Note: the PDK is modified. The flow below ran on IHP SG13G2 with a modified .lib file, in which the cells' delays, pin capacitances and power were randomly rescaled. The results are therefore not those of the original IHP SG13G2. The other PDK files (.lef, .gds, wire RC) are unchanged.

### config.mk
export PLATFORM = ihp-sg13g2
export DESIGN_NAME = execute_stage
export DESIGN_NICKNAME = d
export VERILOG_FILES = /design/src/rtl/execute_stage.sv
export SDC_FILE = /design/constraint.sdc
export NUM_CORES = 1
export LEC_CHECK = 0
export BUFFER_PORTS_ARGS = -buffer_cell sg13g2_buf_2
export CORE_AREA = 24 24 271 274
export CTS_BUF_LIST = sg13g2_buf_8
export DETAILED_ROUTE_END_ITERATION = 10
export DIE_AREA = 0 0 295 298
export LIB_FILES = /design/modified/sg13g2_stdcell_typ_1p20V_25C.lib
export PLACE_DENSITY = 0.74
export SYNTH_ARGS = -nofsm -noshare
export SYNTH_HDL_FRONTEND = slang
export SYNTH_SLANG_ARGS = --single-unit
### constraint.sdc
create_clock -name clk -period 6.66 [get_ports clk]
set_clock_uncertainty 0.2 [all_clocks]
set_input_delay 1.332 -clock clk [delete_from_list [all_inputs] [get_ports clk]]
set_output_delay 1.332 -clock clk [all_outputs]
set_load 0.05 [all_outputs]
### src/rtl/execute_stage.sv
// Execute stage: single-cycle ALU plus a 32-step shift-add multiplier that stalls
// upstream and emits bubbles until the product is ready.
module execute_stage #(
  parameter int WIDTH    = 32,
  parameter int REG_BITS = 5
) (
  input  logic                clk,
  input  logic                resetN,
  input  logic                validIn,
  input  logic [3:0]          aluOp,
  input  logic                aluSrc,
  input  logic [WIDTH-1:0]    operandA,
  input  logic [WIDTH-1:0]    operandB,
  input  logic [WIDTH-1:0]    immediate,
  input  logic [1:0]          writeBackControlIn,
  input  logic [1:0]          memAccessControlIn,
  input  logic [REG_BITS-1:0] rdIn,
  output logic                stall,
  output logic [1:0]          writeBackControlOut,
  output logic [1:0]          memAccessControlOut,
  output logic [WIDTH-1:0]    result,
  output logic [WIDTH-1:0]    writeData,
  output logic [REG_BITS-1:0] rdOut,
  output logic                zero
);

  // state | meaning
  // IDLE  | single-cycle ops; a presented MUL latches its operands here
  // RUN   | one shift-add step per edge, 32 steps, bubbles out
  // DONE  | product ready, held MUL instruction retires at this edge
  localparam logic [1:0] S_IDLE = 2'd0;
  localparam logic [1:0] S_RUN  = 2'd1;
  localparam logic [1:0] S_DONE = 2'd2;
  localparam logic [3:0] OP_MUL = 4'd10;

  logic [1:0]          state_q, state_d;
  logic [WIDTH-1:0]    acc_q, acc_d, mcand_q, mcand_d, mplier_q, mplier_d;
  logic [4:0]          count_q, count_d;
  logic [1:0]          wb_q, wb_d, mem_q, mem_d;
  logic [WIDTH-1:0]    result_q, result_d, wdata_q, wdata_d;
  logic [REG_BITS-1:0] rd_q, rd_d;
  logic                zero_q, zero_d;

  logic [WIDTH-1:0]    src_b, alu_res;
  logic [4:0]          shamt;
  logic                is_mul;

  assign src_b  = aluSrc ? immediate : operandB;
  assign shamt  = src_b[4:0];
  assign is_mul = (aluOp == OP_MUL);
  assign stall  = (state_q == S_RUN) || ((state_q == S_IDLE) && validIn && is_mul);

  always_comb begin
    alu_res = '0;
    case (aluOp)
      4'd0: alu_res = operandA + src_b;
      4'd1: alu_res = operandA - src_b;
      4'd2: alu_res = operandA & src_b;
      4'd3: alu_res = operandA | src_b;
      4'd4: alu_res = operandA ^ src_b;
      4'd5: alu_res = ~(operandA | src_b);
      4'd6: alu_res = {{(WIDTH-1){1'b0}}, ($signed(operandA) < $signed(src_b))};
      4'd7: alu_res = operandA << shamt;
      4'd8: alu_res = operandA >> shamt;
      4'd9: alu_res = WIDTH'($signed(operandA) >>> shamt);
      default: alu_res = '0;
    endcase
  end

  always_comb begin
    state_d  = state_q;
    acc_d    = acc_q;
    mcand_d  = mcand_q;
    mplier_d = mplier_q;
    count_d  = count_q;
    // Bubble unless an instruction retires this edge
    wb_d     = '0;
    mem_d    = '0;
    result_d = '0;
    wdata_d  = '0;
    rd_d     = '0;
    zero_d   = 1'b1;
    case (state_q)
      S_IDLE: begin
        if (validIn && is_mul) begin
          mcand_d  = operandA;
          mplier_d = src_b;
          acc_d    = '0;
          count_d  = '0;
          state_d  = S_RUN;
        end else if (validIn) begin
          wb_d     = writeBackControlIn;
          mem_d    = memAccessControlIn;
          result_d = alu_res;
          wdata_d  = operandB;
          rd_d     = rdIn;
          zero_d   = (alu_res == '0);
        end
      end
      S_RUN: begin
        if (mplier_q[0]) acc_d = acc_q + mcand_q;
        mcand_d  = mcand_q << 1;
        mplier_d = mplier_q >> 1;
        count_d  = count_q + 5'd1;
        if (count_q == 5'd31) state_d = S_DONE;
      end
      S_DONE: begin
        wb_d     = writeBackControlIn;
        mem_d    = memAccessControlIn;
        result_d = acc_q;
        wdata_d  = operandB;
        rd_d     = rdIn;
        zero_d   = (acc_q == '0);
        state_d  = S_IDLE;
      end
      default: state_d = S_IDLE;
    endcase
  end

  always_ff @(posedge clk or negedge resetN) begin
    if (!resetN) begin
      state_q  <= S_IDLE;
      acc_q    <= '0;
      mcand_q  <= '0;
      mplier_q <= '0;
      count_q  <= '0;
      wb_q     <= '0;
      mem_q    <= '0;
      result_q <= '0;
      wdata_q  <= '0;
      rd_q     <= '0;
      zero_q   <= 1'b0;
    end else begin
      state_q  <= state_d;
      acc_q    <= acc_d;
      mcand_q  <= mcand_d;
      mplier_q <= mplier_d;
      count_q  <= count_d;
      wb_q     <= wb_d;
      mem_q    <= mem_d;
      result_q <= result_d;
      wdata_q  <= wdata_d;
      rd_q     <= rd_d;
      zero_q   <= zero_d;
    end
  end

  assign writeBackControlOut = wb_q;
  assign memAccessControlOut = mem_q;
  assign result              = result_q;
  assign writeData           = wdata_q;
  assign rdOut               = rd_q;
  assign zero                = zero_q;

endmodule

### ihp-sg13g2_excerpts/config.mk
# Excerpt of ihp-sg13g2/config.mk
# A value set with ?= is a default, which the design's own settings replace.
export DONT_USE_CELLS += \
sg13g2_lgcp_1 \
sg13g2_sighold \
sg13g2_slgcp_1 \
sg13g2_dfrbp_2
export IO_PLACER_V ?= Metal2
export IO_PLACER_H ?= Metal3
export MIN_ROUTING_LAYER    ?= Metal2
export MAX_ROUTING_LAYER    ?= Metal5
### ihp-sg13g2_excerpts/tech.lef
# Excerpt of ihp-sg13g2/lef/sg13g2_tech.lef
LAYER Metal2
  TYPE ROUTING ;
  DIRECTION VERTICAL ;
  PITCH 0.48 ;
  WIDTH 0.20 ;
END Metal2
LAYER Metal3
  TYPE ROUTING ;
  DIRECTION HORIZONTAL ;
  PITCH 0.42 ;
  WIDTH 0.20 ;
END Metal3
LAYER Metal4
  TYPE ROUTING ;
  DIRECTION VERTICAL ;
  PITCH 0.48 ;
  WIDTH 0.20 ;
END Metal4
LAYER Metal5
  TYPE ROUTING ;
  DIRECTION HORIZONTAL ;
  PITCH 0.42 ;
  WIDTH 0.20 ;
END Metal5
# Excerpt of ihp-sg13g2/lef/sg13g2_stdcell.lef
SITE CoreSite
  CLASS CORE ;
  SIZE 0.48 BY 3.78 ;
END CoreSite
### ihp-sg13g2_excerpts/setRC.tcl
# Excerpt of ihp-sg13g2/setRC.tcl
# kohm/um and pF/um, for estimates until the routed wires are extracted.
set_layer_rc -layer Metal2 -resistance 2.53519E-03 -capacitance 1.69121E-04
set_layer_rc -layer Metal3 -resistance 1.54329E-03 -capacitance 1.82832E-04
set_layer_rc -layer Metal4 -resistance 6.31424E-04 -capacitance 1.66454E-04
set_layer_rc -layer Metal5 -resistance 6.84051E-04 -capacitance 8.57431E-05
set_wire_rc -signal -resistance 2.07259E-03 -capacitance 1.73072E-04
set_wire_rc -clock -resistance 2.48603E-03 -capacitance 1.44812E-04
### ihp-sg13g2_excerpts/modified/cells.lib
/* modified .lib (not the original values) */
/* An excerpt, not the whole library; the values are the modified ones that the flow read. Cells:
   for some kinds of gate, the type with the most total area after synthesis of the first run. Some
   cells of the worst setup path after layout of the first run are included. Some of that path's
   arcs have their delay table, with only the index points near the path's slews and loads. Further
   tables are examples, with their first few index points only. Everything else is left out. */
/* /design/modified/sg13g2_stdcell_typ_1p20V_25C.lib (modified) */
library (sg13g2_stdcell_typ_1p20V_25C) {
  delay_model : table_lookup;
  capacitive_load_unit (1,pf);
  leakage_power_unit : "1pW";
  time_unit : "1ns";
  voltage_unit : "1V";
  nom_voltage : 1.2;
  power_lut_template (POWER_7x7ds1) {
    variable_1 : input_transition_time;
    variable_2 : total_output_net_capacitance;
  }
  lu_table_template (TIMING_DELAY_7x7ds1) {
    variable_1 : input_net_transition;
    variable_2 : total_output_net_capacitance;
  }
  power_lut_template (passive_POWER_7x1ds1) {
    variable_1 : input_transition_time;
  }
  cell (sg13g2_a21oi_1) {
    area : 9.072;
    cell_leakage_power : 195.756;
    pin (Y) {
      direction : "output";
      function : "!((A1*A2)+B1)";
      max_capacitance : 0.3;
      timing () {
        related_pin : "A2";
        timing_sense : negative_unate;
        timing_type : combinational;
        cell_rise (TIMING_DELAY_7x7ds1) {
          index_1 ("0.0186, 0.0966, 0.174");
          index_2 ("0.001, 0.0234, 0.039");
          values ( \
            "0.0587917, 0.199503, 0.296174", \
            "0.0889432, 0.235012, 0.331834", \
            "0.107146, 0.264799, 0.362553" \
          );
        }
      }
    }
    pin (A1) {
      direction : "input";
      capacitance : 0.00352629;
    }
    pin (A2) {
      direction : "input";
      capacitance : 0.0035679;
    }
    pin (B1) {
      direction : "input";
      capacitance : 0.0033676;
    }
  }
  cell (sg13g2_and2_1) {
    area : 9.072;
    cell_leakage_power : 213.296;
    pin (X) {
      direction : "output";
      function : "(A*B)";
      max_capacitance : 0.3;
      timing () {
        related_pin : "A";
        timing_sense : positive_unate;
        timing_type : combinational;
        cell_rise (TIMING_DELAY_7x7ds1) {
          index_1 ("0.0186, 0.0966, 0.174");
          index_2 ("0.001, 0.0234, 0.039");
          values ( \
            "0.08022, 0.163449, 0.21633", \
            "0.11917, 0.203576, 0.256365", \
            "0.144729, 0.230136, 0.283198" \
          );
        }
      }
    }
    pin (A) {
      direction : "input";
      capacitance : 0.00340703;
    }
    pin (B) {
      direction : "input";
      capacitance : 0.0033984;
    }
  }
  cell (sg13g2_buf_1) {
    area : 7.2576;
    cell_leakage_power : 178.714;
    pin (X) {
      direction : "output";
      function : "A";
      max_capacitance : 0.3;
    }
    pin (A) {
      direction : "input";
      capacitance : 0.00276134;
    }
  }
  cell (sg13g2_buf_8) {
    area : 23.5872;
    pin (X) {
      direction : "output";
      function : "A";
      max_capacitance : 2.4;
      timing () {
        related_pin : "A";
        timing_sense : positive_unate;
        timing_type : combinational;
        cell_rise (TIMING_DELAY_7x7ds1) {
          index_1 ("0.174, 0.3294, 0.6408, 1.263");
          index_2 ("0.001, 0.1872");
          values ( \
            "0.157307, 0.25836", \
            "0.204613, 0.311602", \
            "0.269836, 0.389534", \
            "0.358447, 0.501592" \
          );
        }
      }
    }
    pin (A) {
      direction : "input";
      capacitance : 0.0104503;
    }
  }
  cell (sg13g2_dfrbpq_1) {
    area : 48.9888;
    cell_leakage_power : 878.088;
    pin (Q) {
      direction : "output";
      function : "IQ";
      max_capacitance : 0.3;
      timing () {
        related_pin : "CLK";
        timing_sense : non_unate;
        timing_type : rising_edge;
        cell_rise (TIMING_DELAY_7x7ds1) {
          index_1 ("0.0186, 0.0966");
          index_2 ("0.001, 0.0234, 0.039");
          values ( \
            "0.257915, 0.365567, 0.437039", \
            "0.319907, 0.428508, 0.500171" \
          );
        }
      }
    }
    pin (CLK) {
      direction : "input";
      capacitance : 0.00254811;
      internal_power () {
        rise_power (passive_POWER_7x1ds1) {
          index_1 ("0.0186, 0.0966");
          values ( \
            "0.0160179, 0.0154577" \
          );
        }
      }
    }
    pin (D) {
      direction : "input";
      capacitance : 0.00130605;
    }
    pin (RESET_B) {
      direction : "input";
      capacitance : 0.00467973;
    }
    ff (IQ,IQN) {
      clear : "RESET_B'";
      clocked_on : "CLK";
      next_state : "D";
    }
  }
  cell (sg13g2_inv_1) {
    area : 5.4432;
    cell_leakage_power : 51.0326;
    pin (Y) {
      direction : "output";
      function : "!(A)";
      max_capacitance : 0.3;
      timing () {
        related_pin : "A";
        timing_sense : negative_unate;
        timing_type : combinational;
        cell_rise (TIMING_DELAY_7x7ds1) {
          index_1 ("0.0186, 0.0966, 0.174");
          index_2 ("0.001, 0.0234, 0.039");
          values ( \
            "0.0296132, 0.122252, 0.184517", \
            "0.0573601, 0.183426, 0.248172", \
            "0.0712214, 0.231883, 0.304181" \
          );
        }
      }
    }
    pin (A) {
      direction : "input";
      capacitance : 0.00341227;
    }
  }
  cell (sg13g2_mux2_1) {
    area : 18.144;
    cell_leakage_power : 406.459;
    pin (X) {
      direction : "output";
      function : "(!S*A0)+(S*A1)";
      max_capacitance : 0.3;
      timing () {
        related_pin : "A1";
        timing_sense : positive_unate;
        timing_type : combinational;
        cell_fall (TIMING_DELAY_7x7ds1) {
          index_1 ("0.0966, 0.174");
          index_2 ("0.001, 0.0234");
          values ( \
            "0.173711, 0.27599", \
            "0.206144, 0.311291" \
          );
        }
      }
    }
    pin (A0) {
      direction : "input";
      capacitance : 0.00250249;
    }
    pin (A1) {
      direction : "input";
      capacitance : 0.00259615;
    }
    pin (S) {
      direction : "input";
      capacitance : 0.00454528;
    }
  }
  cell (sg13g2_nand2_1) {
    area : 7.2576;
    cell_leakage_power : 121.056;
    pin (Y) {
      direction : "output";
      function : "!(A*B)";
      max_capacitance : 0.3;
      timing () {
        related_pin : "B";
        timing_sense : negative_unate;
        timing_type : combinational;
        cell_fall (TIMING_DELAY_7x7ds1) {
          index_1 ("0.0186, 0.0966, 0.174, 0.3294, 0.6408");
          index_2 ("0.001, 0.0234, 0.039");
          values ( \
            "0.0308536, 0.112794, 0.168836", \
            "0.0525311, 0.145253, 0.201985", \
            "0.0650947, 0.172796, 0.232322", \
            "0.0812531, 0.217876, 0.284851", \
            "0.102718, 0.28802, 0.37052" \
          );
        }
      }
      internal_power () {
        related_pin : "B";
        rise_power (POWER_7x7ds1) {
          index_1 ("0.0186, 0.0966, 0.174");
          index_2 ("0.001, 0.0234, 0.039");
          values ( \
            "0.00264705, 0.00284726, 0.00281376", \
            "0.00244003, 0.00266253, 0.00266958", \
            "0.00259791, 0.00257885, 0.0026292" \
          );
        }
      }
    }
    pin (A) {
      direction : "input";
      capacitance : 0.00392486;
    }
    pin (B) {
      direction : "input";
      capacitance : 0.00405024;
    }
  }
  cell (sg13g2_nor2_1) {
    area : 7.2576;
    cell_leakage_power : 69.6557;
    pin (Y) {
      direction : "output";
      function : "!(A+B)";
      max_capacitance : 0.3;
    }
    pin (A) {
      direction : "input";
      capacitance : 0.00370963;
    }
    pin (B) {
      direction : "input";
      capacitance : 0.00356125;
    }
  }
  cell (sg13g2_nor3_1) {
    area : 9.072;
    pin (Y) {
      direction : "output";
      function : "!(A+B+C)";
      max_capacitance : 0.3;
      timing () {
        related_pin : "B";
        timing_sense : negative_unate;
        timing_type : combinational;
        cell_rise (TIMING_DELAY_7x7ds1) {
          index_1 ("0.0966, 0.174");
          index_2 ("0.001, 0.0234");
          values ( \
            "0.157267, 0.487197", \
            "0.183249, 0.529967" \
          );
        }
      }
    }
    pin (A) {
      direction : "input";
      capacitance : 0.0036734;
    }
    pin (B) {
      direction : "input";
      capacitance : 0.00368716;
    }
    pin (C) {
      direction : "input";
      capacitance : 0.00353649;
    }
  }
  cell (sg13g2_o21ai_1) {
    area : 9.072;
    cell_leakage_power : 206.423;
    pin (Y) {
      direction : "output";
      function : "!((A1+A2)*B1)";
      max_capacitance : 0.3;
      timing () {
        related_pin : "A2";
        timing_sense : negative_unate;
        timing_type : combinational;
        cell_rise (TIMING_DELAY_7x7ds1) {
          index_1 ("0.0966, 0.174, 0.3294");
          index_2 ("0.001, 0.0234, 0.039");
          values ( \
            "0.0843815, 0.241912, 0.345327", \
            "0.1042, 0.275323, 0.379159", \
            "0.132793, 0.337432, 0.447387" \
          );
        }
      }
      internal_power () {
        related_pin : "B1";
        rise_power (POWER_7x7ds1) {
          index_1 ("0.0186, 0.0966");
          index_2 ("0.001, 0.0234, 0.039");
          values ( \
            "0.0017434, 0.00227209, 0.00226424", \
            "0.00158552, 0.00202911, 0.00206923" \
          );
        }
      }
    }
    pin (A1) {
      direction : "input";
      capacitance : 0.00461902;
    }
    pin (A2) {
      direction : "input";
      capacitance : 0.00457662;
    }
    pin (B1) {
      direction : "input";
      capacitance : 0.00439719;
    }
  }
  cell (sg13g2_or2_1) {
    area : 9.072;
    cell_leakage_power : 105.703;
    pin (X) {
      direction : "output";
      function : "(A+B)";
      max_capacitance : 0.3;
      timing () {
        related_pin : "A";
        timing_sense : positive_unate;
        timing_type : combinational;
        cell_rise (TIMING_DELAY_7x7ds1) {
          index_1 ("0.0186, 0.0966");
          index_2 ("0.001, 0.0234, 0.039");
          values ( \
            "0.0749677, 0.162714, 0.220479", \
            "0.124395, 0.212837, 0.270674" \
          );
        }
      }
    }
    pin (A) {
      direction : "input";
      capacitance : 0.00269094;
    }
    pin (B) {
      direction : "input";
      capacitance : 0.00250386;
    }
  }
  cell (sg13g2_xnor2_1) {
    area : 14.5152;
    cell_leakage_power : 245.406;
    pin (Y) {
      direction : "output";
      function : "!(A^B)";
      max_capacitance : 0.3;
      timing () {
        related_pin : "A";
        timing_sense : non_unate;
        timing_type : combinational;
        cell_rise (TIMING_DELAY_7x7ds1) {
          index_1 ("0.0186, 0.0966");
          index_2 ("0.001, 0.0234, 0.039");
          values ( \
            "0.0739787, 0.253524, 0.375832", \
            "0.111435, 0.297273, 0.420075" \
          );
        }
      }
    }
    pin (A) {
      direction : "input";
      capacitance : 0.0062964;
    }
    pin (B) {
      direction : "input";
      capacitance : 0.00569891;
    }
  }
}
# results with the modified .lib
---- Word level (Yosys, flattened, before mapping) ----
Index checks and enable logic that the tools add are counted.
operators by class
  $add $sub $neg .......................... 4
  multiply operators ...................... 0
  div/mod/pow operators ................... 0
  order comparisons ....................... 1
  equal/unequal tests ..................... 16
  shift operators ......................... 3
  multiplexer cells ....................... 32
  bitwise logic cells ..................... 4
  reductions and logical operators ........ 12
operators by type and width
  operator                                                               count
  32-bit one-hot mux with 10 select lines                                1
  32-bit one-hot mux with 2 select lines                                 5
  32-bit two-way mux                                                     9
  32-bit adder                                                           2
  32-bit zero test                                                       2
  32-bit AND                                                             1
  32-bit less-than comparator                                            1
  32-bit NOT                                                             1
  32-bit OR                                                              1
  32-bit by 5-bit left shift with 32-bit output                          1
  32-bit by 5-bit >> shifter with 32-bit output                          1
  32-bit by 5-bit >>> shifter with 32-bit output                         1
  32-bit subtractor                                                      1
  32-bit XOR                                                             1
  5-bit one-hot mux with 2 select lines                                  2
  4-bit by 3-bit equality test with 1-bit output, second input constant  4
  5-bit two-way mux                                                      3
  4-bit equality test, second input constant                             3
  2-bit two-way mux                                                      6
  2-bit one-hot mux with 2 select lines                                  3
  4-bit by 2-bit equality test with 1-bit output, second input constant  2
  5-bit by 1-bit adder with 5-bit output, second input constant          1
  5-bit equality test, second input constant                             1
  4-bit by 1-bit equality test with 1-bit output, second input constant  1
  other kinds (13)                                                       18
word-level totals
  flip-flop bits (word level) ............. 177
  latch bits .............................. 0
  bits in writable memories ............... 0
  memory bits (read-only) ................. 0
  bits of input ports ..................... 113
  output and inout port bits .............. 75
  logic and storage cells ................. 83
  memories ................................ 0

---- Longest topological paths before layout ----
Gate-level depths: netlist of the first run.
  depth after elaboration ................. 8
  gate-level depth with buffers ........... 26
  depth with buffers taken out ............ 19

---- Least setup slack after synthesis of the first run ----
Ideal clock, no wire load.
  kind .................................... input to register
  from .................................... input port aluSrc
  to ...................................... register zero_q (netlist: zero)
  arrival time ............................ 5.252 ns
  required time ........................... 6.249 ns
  setup slack ............................. 0.997 ns
  stages on the path ...................... 22
  path through ............................ buf_4 -> buf_8 -> mux2_1 -> buf_4 -> buf_2 -> buf_2 -> buf_2 -> mux4_1 -> mux2_1 -> o21ai_1 -> a21oi_1 -> nor4_1 -> nand4_1 -> nor3_1 -> nand4_1 -> nor4_1 -> nand4_1 -> nor3_1 -> nand3_1 -> nor3_1 -> nand4_1 -> o21ai_1
between the ends
  word-level cells in the longest chain between the ends .. 8
RTL lines
  what                                                       RTL line  source
  start: declaration                                         11        input logic aluSrc,
  32-bit two-way mux (*)                                     48        assign src_b = aluSrc ? immediate : operandB;
  branches (longest 2 deep; another with 32-bit subtractor)  -
  32-bit one-hot mux with 10 select lines (*)                55        case (aluOp)
  32-bit zero test (*)                                       97        zero_d = (alu_res == '0);
  1-bit two-way mux (*)                                      91        end else if (validIn) begin
  1-bit two-way mux (*)                                      85        if (validIn && is_mul) begin
  1-bit one-hot mux with 2 select lines (*)                  83        case (state_q)
  net zero_d                                                 42        logic zero_q, zero_d;
  end signal: assignment                                     144       zero_q <= zero_d;
  end: declaration                                           42
Mark *: on every way through the listed nets, which the timed path passes.
A chain may end at the register's enable or synchronous reset.

---- Worst setup path in the final report of the first run ----
Same ends and word-level chain as after synthesis.

---- Use of the excerpt's cells after synthesis of the first run ----
instances and area
  cell type         count  area (sq um)
  dfrbpq_1          177    8671.0
  o21ai_1           363    3293.1
  nand2_1           332    2409.5
  mux2_1            120    2177.3
  a21oi_1           230    2086.6
  buf_1             250    1814.4
  nor2_1            217    1574.9
  and2_1            140    1270.1
  xnor2_1           56     812.9
  buf_8             27     636.9
  nor3_1            67     607.8
  inv_1             76     413.7
  or2_1             22     199.6
  other types (29)  536    7102.5
  total             2613   33070.2

---- Cell delays on the worst setup path of the routed design of the first run ----
Extracted parasitics: loads include the wires, and delays are computed at the effective capacitance, not at the whole load.
launch
  kind .................................... input to register
  input arrival ........................... 1.3320 ns
arc by arc
  cell type  arc      transitions   input wire delay (ns)  input transition (ns)  fanout  load capacitance (pF)  arc delay (ns)
  buf_2      A -> X   fall -> fall  0.0001                 0.0001                 7       0.0342                 0.1284
  mux2_1     S -> X   fall -> rise  0.0004                 0.0848                 7       0.0744                 0.4775
  buf_8      A -> X   rise -> rise  0.0036                 0.4141                 2       0.0079                 0.2264
  buf_1      A -> X   rise -> rise  0.0000                 0.0483                 8       0.0506                 0.2706
  buf_8      A -> X   rise -> rise  0.0010                 0.2802                 3       0.0223                 0.2016
  mux4_1     S0 -> X  rise -> fall  0.0003                 0.0485                 2       0.0170                 0.3610
  mux2_1     A1 -> X  fall -> fall  0.0002                 0.1116                 2       0.0187                 0.2610
  mux2_1     A0 -> X  fall -> fall  0.0003                 0.1127                 1       0.0060                 0.2037
  a21oi_1    A2 -> Y  fall -> rise  0.0001                 0.0599                 1       0.0064                 0.1094
  nand2_1    B -> Y   rise -> fall  0.0001                 0.0993                 1       0.0043                 0.0665
  a21oi_1    A2 -> Y  fall -> rise  0.0000                 0.0796                 1       0.0055                 0.1118
  o21ai_1    B1 -> Y  rise -> fall  0.0000                 0.0928                 2       0.0197                 0.1385
  nor3_1     B -> Y   fall -> rise  0.0002                 0.1552                 1       0.0049                 0.2371
  nand2_1    B -> Y   rise -> fall  0.0000                 0.1997                 1       0.0041                 0.0835
  nor3_1     C -> Y   fall -> rise  0.0000                 0.0626                 1       0.0232                 0.4414
  nand4_1    C -> Y   rise -> fall  0.0007                 0.5259                 1       0.0097                 0.2325
  nor4_1     D -> Y   fall -> rise  0.0002                 0.2026                 1       0.0111                 0.4033
  nand4_1    C -> Y   rise -> fall  0.0002                 0.4087                 1       0.0089                 0.2082
  nor3_1     B -> Y   fall -> rise  0.0001                 0.1435                 1       0.0072                 0.2673
  nand3_1    C -> Y   rise -> fall  0.0001                 0.2204                 1       0.0079                 0.1367
  nor3_1     C -> Y   fall -> rise  0.0001                 0.1016                 1       0.0083                 0.2415
  nand4_1    D -> Y   rise -> fall  0.0001                 0.2368                 1       0.0082                 0.1749
  o21ai_1    A2 -> Y  fall -> rise  0.0001                 0.1179                 1       0.0015                 0.0936
end of the path
  arrival time ............................ 6.4162 ns
  required time ........................... 6.7174 ns
  setup slack ............................. 0.3011 ns

# results with the modified .lib
==> impl_metrics.env, run 1 <==
export IMPL_chipWidth_microns=295
export IMPL_p_leak_nw=2560
export IMPL_grt_overflow_total=0
export IMPL_timing_fmax_mhz=157
export IMPL_syn_avg_cell_area_sq_um=12.7
export IMPL_routed_wl_microns=93900
export IMPL_ctsHoldBuffers=0
export IMPL_cts_htree_levels=5
export IMPL_place_area_sq_um=34200
export IMPL_slew_limit_headroom_pct=48.4
export IMPL_startpoint_type="primary input"
export IMPL_clkLatencyLatePin_ns=0.47
export IMPL_cts_resized_gates=0
export IMPL_slowest_delay_ns=0.48
export IMPL_maxSlewViolCount=0
export IMPL_avgRoutedWirePerCell_microns=32.8
export IMPL_core_area_sq_um=60600
export IMPL_cts_sinks=177
export IMPL_period_needed_ns=6.36
export IMPL_cts_tree="built"
export IMPL_yosysWarnings=1
export IMPL_grt_start_max_net_pins=17
export IMPL_fillers=3422
export IMPL_num_vias=20600
export IMPL_clockBufferDepth=3
export IMPL_rsz0062_at_grt="no"
export IMPL_hp_class="reg -> reg"
export IMPL_pre_cts_slack_ns=0.0262
export IMPL_hpwl_microns=77200
export IMPL_dr_pass1_iters=5
export IMPL_postCtsSetupBuffers=0
export IMPL_layout_commonest_cell="o21ai_1"
export IMPL_crit_path_max_fanout=8
export IMPL_holdWs_ns=0.238
export IMPL_clk_pin_slew_ns=0.04
export IMPL_drv_cap=0
export IMPL_slowest_stage="mux2_1"
export IMPL_worst_pin_slew_ns=1.29
export IMPL_drcViolationCount=0
export IMPL_fin_crit_sh_pct=95.5
export IMPL_diodes=0
export IMPL_viasPerCell=7.21
export IMPL_dieArea_sq_um=87900
export IMPL_rows=65
export IMPL_syn_area_sq_um=33100
export IMPL_synth_seq_cells=177
export IMPL_track_usage_pct=13.6
export IMPL_syn_nets=2726
export IMPL_setup_slack_ns=0.301
export IMPL_final_hold_viol_count=0
export IMPL_cts_root_buffer="buf_8"
export IMPL_area_growth_synth_to_final_pct=7.23
export IMPL_final_cell_mix="o21ai_1, nand2_1, buf_1, a21oi_1, nor2_1"
export IMPL_setup_viol_count_final=0
export IMPL_synth_yosys_seq_area_share_pct=26.2
export IMPL_io_buffer_count=187
export IMPL_gp_congestion=0.623
export IMPL_drtIter0Drc=1999
export IMPL_die_h_microns=298
export IMPL_synthCells=2613
export IMPL_drive_above_1_share_pct=10.5
export IMPL_cpMostUsedCell="nor3_1"
export IMPL_drv_fanout=1
export IMPL_violations="max-fanout violations"
export IMPL_start_util_pct=54.6
export IMPL_setup_tns_final_ns=0
export IMPL_worstSetupPathType="in -> reg"
export IMPL_grt_antenna_before_repair=0
export IMPL_ant_nets=0
export IMPL_nets=2960
export IMPL_peakVddDrop_uv=5920
export IMPL_final_cells=2860
export IMPL_crit_chain="buf_2, mux2_1, buf_8, buf_1, buf_8, mux4_1, mux2_1, mux2_1, a21oi_1, nand2_1, a21oi_1, o21ai_1, nor3_1, nand2_1, nor3_1, nand4_1, nor4_1, nand4_1, nor3_1, nand3_1, nor3_1, nand4_1, o21ai_1"
export IMPL_cts_buffers=49
export IMPL_power_density_nw_per_um2=165
export IMPL_status="finished, violations left"
export IMPL_first_global_vias=19300
export IMPL_synth_distinct_cells=42
export IMPL_worstPathRequired_ns=6.72
export IMPL_worstSetupEndpointType="register"
export IMPL_io_pins=188
export IMPL_synth_ff_type="dfrbpq_1"
export IMPL_postLayoutCellArea_sq_um=35500
export IMPL_dp_cells=2796
export IMPL_taps=0
export IMPL_critPathArrivalTime_ns=6.42
export IMPL_grt_pass1_wl_microns=139000
## registers in the layout, indices dropped and copies added (netlist names)
signal and flops:
mplier_q 32, count_q 5, writeData 32, writeBackControlOut 2
result 32, acc_q 32, state_q 2, memAccessControlOut 2
zero 1, rdOut 5, mcand_q 32
## critical path: cells and delay by family
kind	cells	cell delay [ns]
multiplexers	4	1.30
buffers and inverters	4	0.83
AND/OR/NAND/NOR	11	2.49
AO/OA/AOI/OAI	4	0.45
## final timing paths
check                                  start            to  slack [ns]  cells after the start
worst max-delay path                  aluSrc          zero        0.30                     23
worst min-delay path            mplier_q[29]  mplier_q[28]        0.24                      2
worst max register to register      acc_q[0]     acc_q[30]        1.23                     19
worst min register to register  mplier_q[29]  mplier_q[28]        0.24                      2
max in group asynchronous             resetN      acc_q[4]        3.73                      5
min in group asynchronous             resetN   mcand_q[24]        1.11                      1
## routing by layer
metal / track usage [%] / vias to the layer above / routed length (microns)
Metal5: 0.107 / - / 723
Metal4: 1.40 / 74 / 9510
Metal3: 22.9 / 1425 / 43400
Metal2: 30.8 / 9448 / 40200
Metal1: - / 9668 / -
## synthesized netlist by cell type (all sizes together) (64+ instances only)
library cell,instances,area share [%]
o21ai,363,10
nand2,333,7.3
buf,325,9.2
a21oi,233,6.4
nor2,222,4.9
dfrbpq,177,26
and2,140,3.8
mux2,120,6.6
nand3,83,2.3
inv,81,1.4
nor3,72,2.1
a22oi,70,2.3
a21o,64,2.5
## through the flow
step | power (W) | util [%]
after floorplan | 0.00432 | -
after global placement | 0.00446 | 56.5
after detailed placement | 0.00451 | 56.5
after CTS | 0.00584 | 58.5
after global routing | 0.00606 | 58.5
final | 0.00587 | 58.5
## power by group
group | internal [W] | switching, W | total [W]
Combinational | 0.000757 | 0.000952 | 0.00171
Sequential | 0.00260 | 0.000212 | 0.00281
Clock | 0.000975 | 0.000367 | 0.00134
Total | 0.00433 | 0.00153 | 0.00587
## logic make-up after synthesis
group	synth area share, %
and+or+nand+nor	26.3
AOI/OAI and AO/OA	23.2
buffers and inverters	10.6
muxes	10.5
xor gates and xnor gates	3.16
DFF	26.2
## area by class of cell
cell class | count | area (sq um) | share of cell area, %
Multi-Input combinational cell | 2030 | 20900 | 58.9
Clock buffer | 49 | 1160 | 3.26
Sequential cell | 177 | 8670 | 24.4
Clock inverter | 15 | 81.6 | 0.230
Inverter | 81 | 450 | 1.27
Timing Repair Buffer | 508 | 4200 | 11.8
Power figures use the tool's default switching activity.
==> inputs of run 2 (changes only) <==
--- a/config.mk
+++ b/config.mk
@@ -10,6 +10,7 @@
 export CTS_BUF_LIST = sg13g2_buf_8
 export DETAILED_ROUTE_END_ITERATION = 10
 export DIE_AREA = 0 0 295 298
+export GPL_TIMING_DRIVEN = 0
 export LIB_FILES = /design/modified/sg13g2_stdcell_typ_1p20V_25C.lib
 export PLACE_DENSITY = 0.74
 export SYNTH_ARGS = -nofsm -noshare
==> constraint.sdc (replaced) <==
create_clock -name clk -period 7.2 [get_ports clk]
set_clock_uncertainty 0.2 [all_clocks]
set_input_delay 1.44 -clock clk [delete_from_list [all_inputs] [get_ports clk]]
set_output_delay 1.44 -clock clk [all_outputs]
set_load 0.05 [all_outputs]
# results with the modified .lib
==> run 2 against run 1 <==
Against the previous run:
- design area rose by 6.2%
- largest cell class unchanged
- wire length rose by 22%
- core utilization rose by 3.6 points
- combinational power rose by 23%
- non-clock buffer count rose by 208
- die area did not move
- final cell count rose by 7.3%
- sequential cell count did not move
- sequential power fell by 12%
- hold slack got worse by 0.0036 ns
- the flow still finishes with violations (max-fanout violations)
- via count rose by 9.2%
- clock power fell by 8%
==> impl_metrics.env, run 2 (synthesized netlist as in run 1, its figures left out) <==
export IMPL_status="finished, violations left"
export IMPL_violations="max-fanout violations"
export IMPL_cts_root_buffer="buf_8"
export IMPL_num_vias=22500
export IMPL_first_global_vias=20600
export IMPL_cts_htree_levels=5
export IMPL_r2r_end="acc_q[30]"
export IMPL_track_usage_pct=16.5
export IMPL_p_comb_share_pct=36.1
export IMPL_worst_pin_slew_ns=0.786
export IMPL_p_leak_nw=2390
export IMPL_period_needed_ns=7.07
export IMPL_final_hold_viol_count=0
export IMPL_avgRoutedWirePerCell_microns=37.3
export IMPL_grt_metal3_usage_pct=25.2
export IMPL_grt_start_max_net_pins=17
export IMPL_slowest_delay_ns=0.46
export IMPL_drv_fanout=1
export IMPL_fillers=3408
export IMPL_drive_above_1_share_pct=12.0
export IMPL_start_util_pct=54.6
export IMPL_path_delay_family="buffers and inverters"
export IMPL_metal2_usage_pct=36.0
export IMPL_r2r_start="mcand_q[0]"
export IMPL_p_seq_share_pct=42.7
export IMPL_setup_slack_ns=0.129
export IMPL_grt_pass1_wl_microns=162000
export IMPL_crit_path_max_fanout=8
export IMPL_ant_nets=0
export IMPL_setup_viol_count_final=0
export IMPL_diodes=0
export IMPL_area_growth_synth_to_final_pct=13.8
export IMPL_multi_input_area_sq_um=21000
export IMPL_metal4_usage_pct=5.33
export IMPL_hp_class="reg -> reg"
export IMPL_dr_pass1_iters=8
export IMPL_taps=0
export IMPL_hp_start="mplier_q[6]"
export IMPL_drtIter0Drc=2645
export IMPL_whs_path_depth=2
export IMPL_grt_overflow_total=0
export IMPL_min_to="mplier_q[5]"
export IMPL_startpoint_type="primary input"
export IMPL_net_switching_power_w=0.00153
export IMPL_cp_num_buf_inv=11
export IMPL_ctsHoldBuffers=0
export IMPL_core_area_sq_um=60600
export IMPL_switching_share_pct=26.3
export IMPL_nets=3168
export IMPL_clkLatencyLatePin_ns=0.49
export IMPL_grt_busiest_layer="Metal2"
export IMPL_worstSetupEndpointType="register"
export IMPL_slowest_stage="nor4_2"
export IMPL_dieArea_sq_um=87900
export IMPL_worstPathRequired_ns=7.24
export IMPL_io_buffer_count=159
export IMPL_final_cell_mix="buf_1, o21ai_1, nand2_1, a21oi_1, buf_2"
export IMPL_layout_commonest_cell="buf_1"
export IMPL_ff_latch_area_sq_um=8670
export IMPL_cts_sinks=177
export IMPL_peakVddDrop_uv=4460
export IMPL_power_density_nw_per_um2=154
export IMPL_slew_limit_headroom_pct=68.6
export IMPL_worstSetupPathType="in -> reg"
export IMPL_drv_cap=0
export IMPL_rows=65
export IMPL_grt_antenna_before_repair=1
export IMPL_place_area_sq_um=36100
export IMPL_fin_crit_sh_pct=98.2
export IMPL_gp_congestion=0.717
export IMPL_die_h_microns=298
export IMPL_cts_tree="built"
export IMPL_timing_fmax_mhz=141
export IMPL_cpMostUsedCell="buf_1"
export IMPL_io_pins=188
export IMPL_chipWidth_microns=295
export IMPL_cts_buffers=49
export IMPL_pre_cts_slack_ns=-2.19
export IMPL_p_int_w=0.00428
export IMPL_reg2reg_setup_slack_ns=1.80
export IMPL_maxSlewViolCount=0
export IMPL_postLayoutCellArea_sq_um=37600
export IMPL_p_clk_share_pct=21.2
export IMPL_viasPerCell=7.34
export IMPL_critPathArrivalTime_ns=7.11
export IMPL_routed_wl_microns=114000
export IMPL_hpwl_microns=95400
export IMPL_startpoint="aluSrc"
export IMPL_reg2reg_depth=20
export IMPL_clockBufferDepth=3
export IMPL_drcViolationCount=0
export IMPL_clk_pin_slew_ns=0.04
[run 2: cell types whose count changed in the layout (fill, tap and decap cells not counted), moves of 5 or more]
cell,previous run,this run
nor4_2,6,11
buf_2,203,218
nor4_1,30,25
buf_1,295,447
buf_4,2,20
buf_8,57,78
[run 2: layer usage]
metal	up-vias	wire length, microns
Metal1	10100	-
Metal2	10100	44500
Metal3	2039	47300
Metal4	277	19300
Metal5	-	3290
[run 2: tightest hold or removal path: cells and delay by family, from the launching register on]
family	cells	cell delay [ns]
AND/OR/NAND/NOR	1	0.04
flip-flops	1	0.31
AO/OA/AOI/OAI	1	0.04
[run 2: cell type report]
class                      count  area share, %
multi-input combinational   2030           55.8
clock buffer                  49           3.07
sequential                   177           23.0
buffer                       325           8.14
clock inverter                15          0.217
inverter                      81           1.20
timing repair buffer         391           8.55
[run 2: worst max-delay path by stage]
stage,end,slack [ns],cells after the start
final,zero,0.13,26
after global routing,zero,-0.01,30
after CTS,zero,0.02,27
after detailed placement,zero,-2.19,29
after global placement,zero,-0.27,24
after floorplan,zero,1.43,22
[run 2: timing repair]
action | in CTS | in global routing
gates cloned | 0 | 0
endpoints found under the setup margin | 10 | 3
resized for setup | 30 | 18
pin swaps | 3 | 4
setup buffers | 6 | 13
[run 2: power groups by stage]
stage	clock [W]	sequential [W]	combinational [W]
global route	0.00129	0.00249	0.00221
detailed placement	0	0.00250	0.00202
finish	0.00123	0.00248	0.00210
floorplan	0	0.00254	0.00145
global placement	0	0.00251	0.00188
CTS	0.00124	0.00248	0.00204
[run 2: metrics by stage]
| stage | power [W] | setup TNS, ns | utilization, % | hold WS (ns) | cells |
|---|---|---|---|---|---|
| 5_1_grt | 0.00599 | -0.0147 | 62.1 | 0.249 | 3068 |
| 3_3_place_gp | 0.00440 | -0.271 | 56.9 | 0.211 | 2772 |
| 3_5_place_dp | 0.00453 | -14.75 | 59.5 | 0.214 | 2984 |
| 6_report | 0.00581 | 0 | 62.1 | 0.235 | 3068 |
| 2_1_floorplan | 0.00400 | 0 | - | 0.202 | 2613 |
| 4_1_cts | 0.00576 | 0 | 61.8 | 0.231 | 3054 |
==> inputs of run 3 (changes only) <==
--- a/config.mk
+++ b/config.mk
@@ -7,7 +7,6 @@
 export LEC_CHECK = 0
 export BUFFER_PORTS_ARGS = -buffer_cell sg13g2_buf_2
 export CORE_AREA = 24 24 271 274
-export CTS_BUF_LIST = sg13g2_buf_8
 export DETAILED_ROUTE_END_ITERATION = 10
 export DIE_AREA = 0 0 295 298
 export GPL_TIMING_DRIVEN = 0
# results with the modified .lib
==> run 3 against run 2 <==
Against the previous run:
- the flow still finishes with violations (max-fanout violations)
- die area unchanged
- total power increased by 6.3%
- sequential cell count unchanged
- core utilization increased by 0.55 points
- non-clock buffer count decreased by 3
- combinational power about the same
- first-iteration DRC count decreased by 2.5%
- critical path type unchanged
- critical endpoint unchanged
- largest cell class unchanged
==> impl_metrics.env, run 3 (synthesized netlist as in run 1, its figures left out) <==
export IMPL_status="finished, violations left"
export IMPL_violations="max-fanout violations"
export IMPL_fin_crit_sh_pct=99.5
export IMPL_start_util_pct=54.6
export IMPL_dp_cells=2984
export IMPL_cp_num_buf_inv=11
export IMPL_grt_pass1_wl_microns=162000
export IMPL_p_comb_share_pct=33.9
export IMPL_cts_sinks=177
export IMPL_clkLatencyLatePin_ns=0.59
export IMPL_drcViolationCount=0
export IMPL_net_switching_power_w=0.00156
export IMPL_cts_buffers=49
export IMPL_p_leak_nw=2380
export IMPL_routed_wl_microns=115000
export IMPL_gp_congestion=0.717
export IMPL_worstSetupPathType="in -> reg"
export IMPL_ant_nets=0
export IMPL_layout_commonest_cell="buf_1"
export IMPL_p_int_w=0.00462
export IMPL_cts_htree_levels=5
export IMPL_startpoint_type="primary input"
export IMPL_nets=3165
export IMPL_worstSetupEndpointType="register"
export IMPL_cts_root_buffer="buf_8"
export IMPL_clockBufferDepth=3
export IMPL_worstPathRequired_ns=7.34
export IMPL_critPathArrivalTime_ns=7.30
export IMPL_track_usage_pct=16.6
export IMPL_metal4_wirelength_microns=19300
export IMPL_pre_cts_slack_ns=-2.19
export IMPL_chipWidth_microns=295
export IMPL_grt_overflow_total=0
export IMPL_worst_pin_slew_ns=0.819
export IMPL_die_h_microns=298
export IMPL_slowest_stage="buf_1"
export IMPL_setup_viol_count_final=0
export IMPL_p_seq_share_pct=40.2
export IMPL_drtIter0Drc=2580
export IMPL_ctsHoldBuffers=0
export IMPL_final_cell_mix="buf_1, o21ai_1, nand2_1, a21oi_1, nor2_1"
export IMPL_drv_fanout=1
export IMPL_rows=65
export IMPL_io_buffer_count=159
export IMPL_avgRoutedWirePerCell_microns=37.4
export IMPL_io_pins=188
export IMPL_peakVddDrop_uv=4550
export IMPL_core_area_sq_um=60600
export IMPL_cpMostUsedCell="buf_2"
export IMPL_num_vias=22400
export IMPL_holdWs_ns=0.233
export IMPL_hp_class="reg -> reg"
export IMPL_dr_pass1_iters=6
export IMPL_slew_limit_headroom_pct=67.3
export IMPL_switching_share_pct=25.3
export IMPL_p_total_w=0.00618
export IMPL_final_cells=3065
export IMPL_setup_slack_ns=0.0388
export IMPL_dieArea_sq_um=87900
export IMPL_power_density_nw_per_um2=163
export IMPL_first_global_vias=20700
export IMPL_p_clk_share_pct=25.9
export IMPL_setup_tns_final_ns=0
export IMPL_timing_fmax_mhz=140
export IMPL_maxSlewViolCount=0
export IMPL_area_growth_synth_to_final_pct=14.8
export IMPL_drive_above_1_share_pct=11.8
export IMPL_grt_antenna_before_repair=0
export IMPL_diodes=0
export IMPL_crit_path_max_fanout=8
export IMPL_hpwl_microns=95400
export IMPL_period_needed_ns=7.16
export IMPL_viasPerCell=7.31
export IMPL_grt_start_max_net_pins=17
export IMPL_metal3_wirelength_microns=47100
export IMPL_clk_pin_slew_ns=0.04
export IMPL_drv_cap=0
export IMPL_taps=0
export IMPL_cts_tree="built"
export IMPL_final_hold_viol_count=0
export IMPL_slowest_delay_ns=0.35
export IMPL_metal2_length_microns=45100
export IMPL_path_delay_family="buffers and inverters"
-- run 3: changes by cell type in the layout (fill, tap and decap cells not counted) --
cell,delta
a21oi_1,+1
a21oi_2,-1
buf_1,+16
buf_16,+16
buf_2,-4
buf_8,-16
inv_1,-14
inv_2,-1
nor3_1,+1
nor3_2,-1
-- run 3: power groups by stage --
stage          sequential [W]  combinational, W  clock, W
6_report              0.00248           0.00210   0.00160
3_5_place_dp          0.00250           0.00202         0
3_3_place_gp          0.00251           0.00188         0
2_1_floorplan         0.00254           0.00145         0
4_1_cts               0.00248           0.00204   0.00161
5_1_grt               0.00249           0.00221   0.00165
-- run 3: path summary, 6_finish.rpt --
kind                              from           end  slack, ns  cells past startpoint
min in group asynchronous       resetN    count_q[1]       1.28                      2
min                        mplier_q[6]   mplier_q[5]       0.23                      2
max                             aluSrc          zero       0.04                     28
max reg2reg                 mcand_q[0]     acc_q[31]       1.84                     20
max in group asynchronous       resetN  writeData[8]       4.12                      5
min reg2reg                mplier_q[6]   mplier_q[5]       0.23                      2
-- run 3: timing repair --
action	4_1_cts	5_1_grt
pin swaps	2	5
setup buffers	6	10
resized for setup	21	21
endpoints found under the setup margin	10	5
-- run 3: final cells by class --
type	count	area [sq um]
plain buffers	325	3070
clock buffers	64	1610
fillers	3369	22600
inverters	81	450
multi-input cells	2030	21000
flip-flops and latches	177	8670
repair buffers	388	3190
-- run 3: tightest hold or removal path, delay by kind of cell (launching register included) --
family | cells | cell delay [ns]
AO/OA/AOI/OAI | 1 | 0.04
flip-flops | 1 | 0.30
AND/OR/NAND/NOR | 1 | 0.04
-- run 3: layer usage --
metal	track usage (%)	vias to the layer above	share of wire, %
Metal5	1.05	-	2.9
Metal4	5.37	261	17
Metal1	-	10100	-
Metal2	36.2	10000	39
Metal3	25.1	2006	41
-- run 3: through the flow --
| step | area [sq um] | utilization (%) |
|---|---|---|
| floorplan | 33100 | - |
| global placement | 34500 | 56.9 |
| detailed placement | 36100 | 59.5 |
| CTS | 37800 | 62.4 |
| global route | 38000 | 62.7 |
| finish | 38000 | 62.7 |
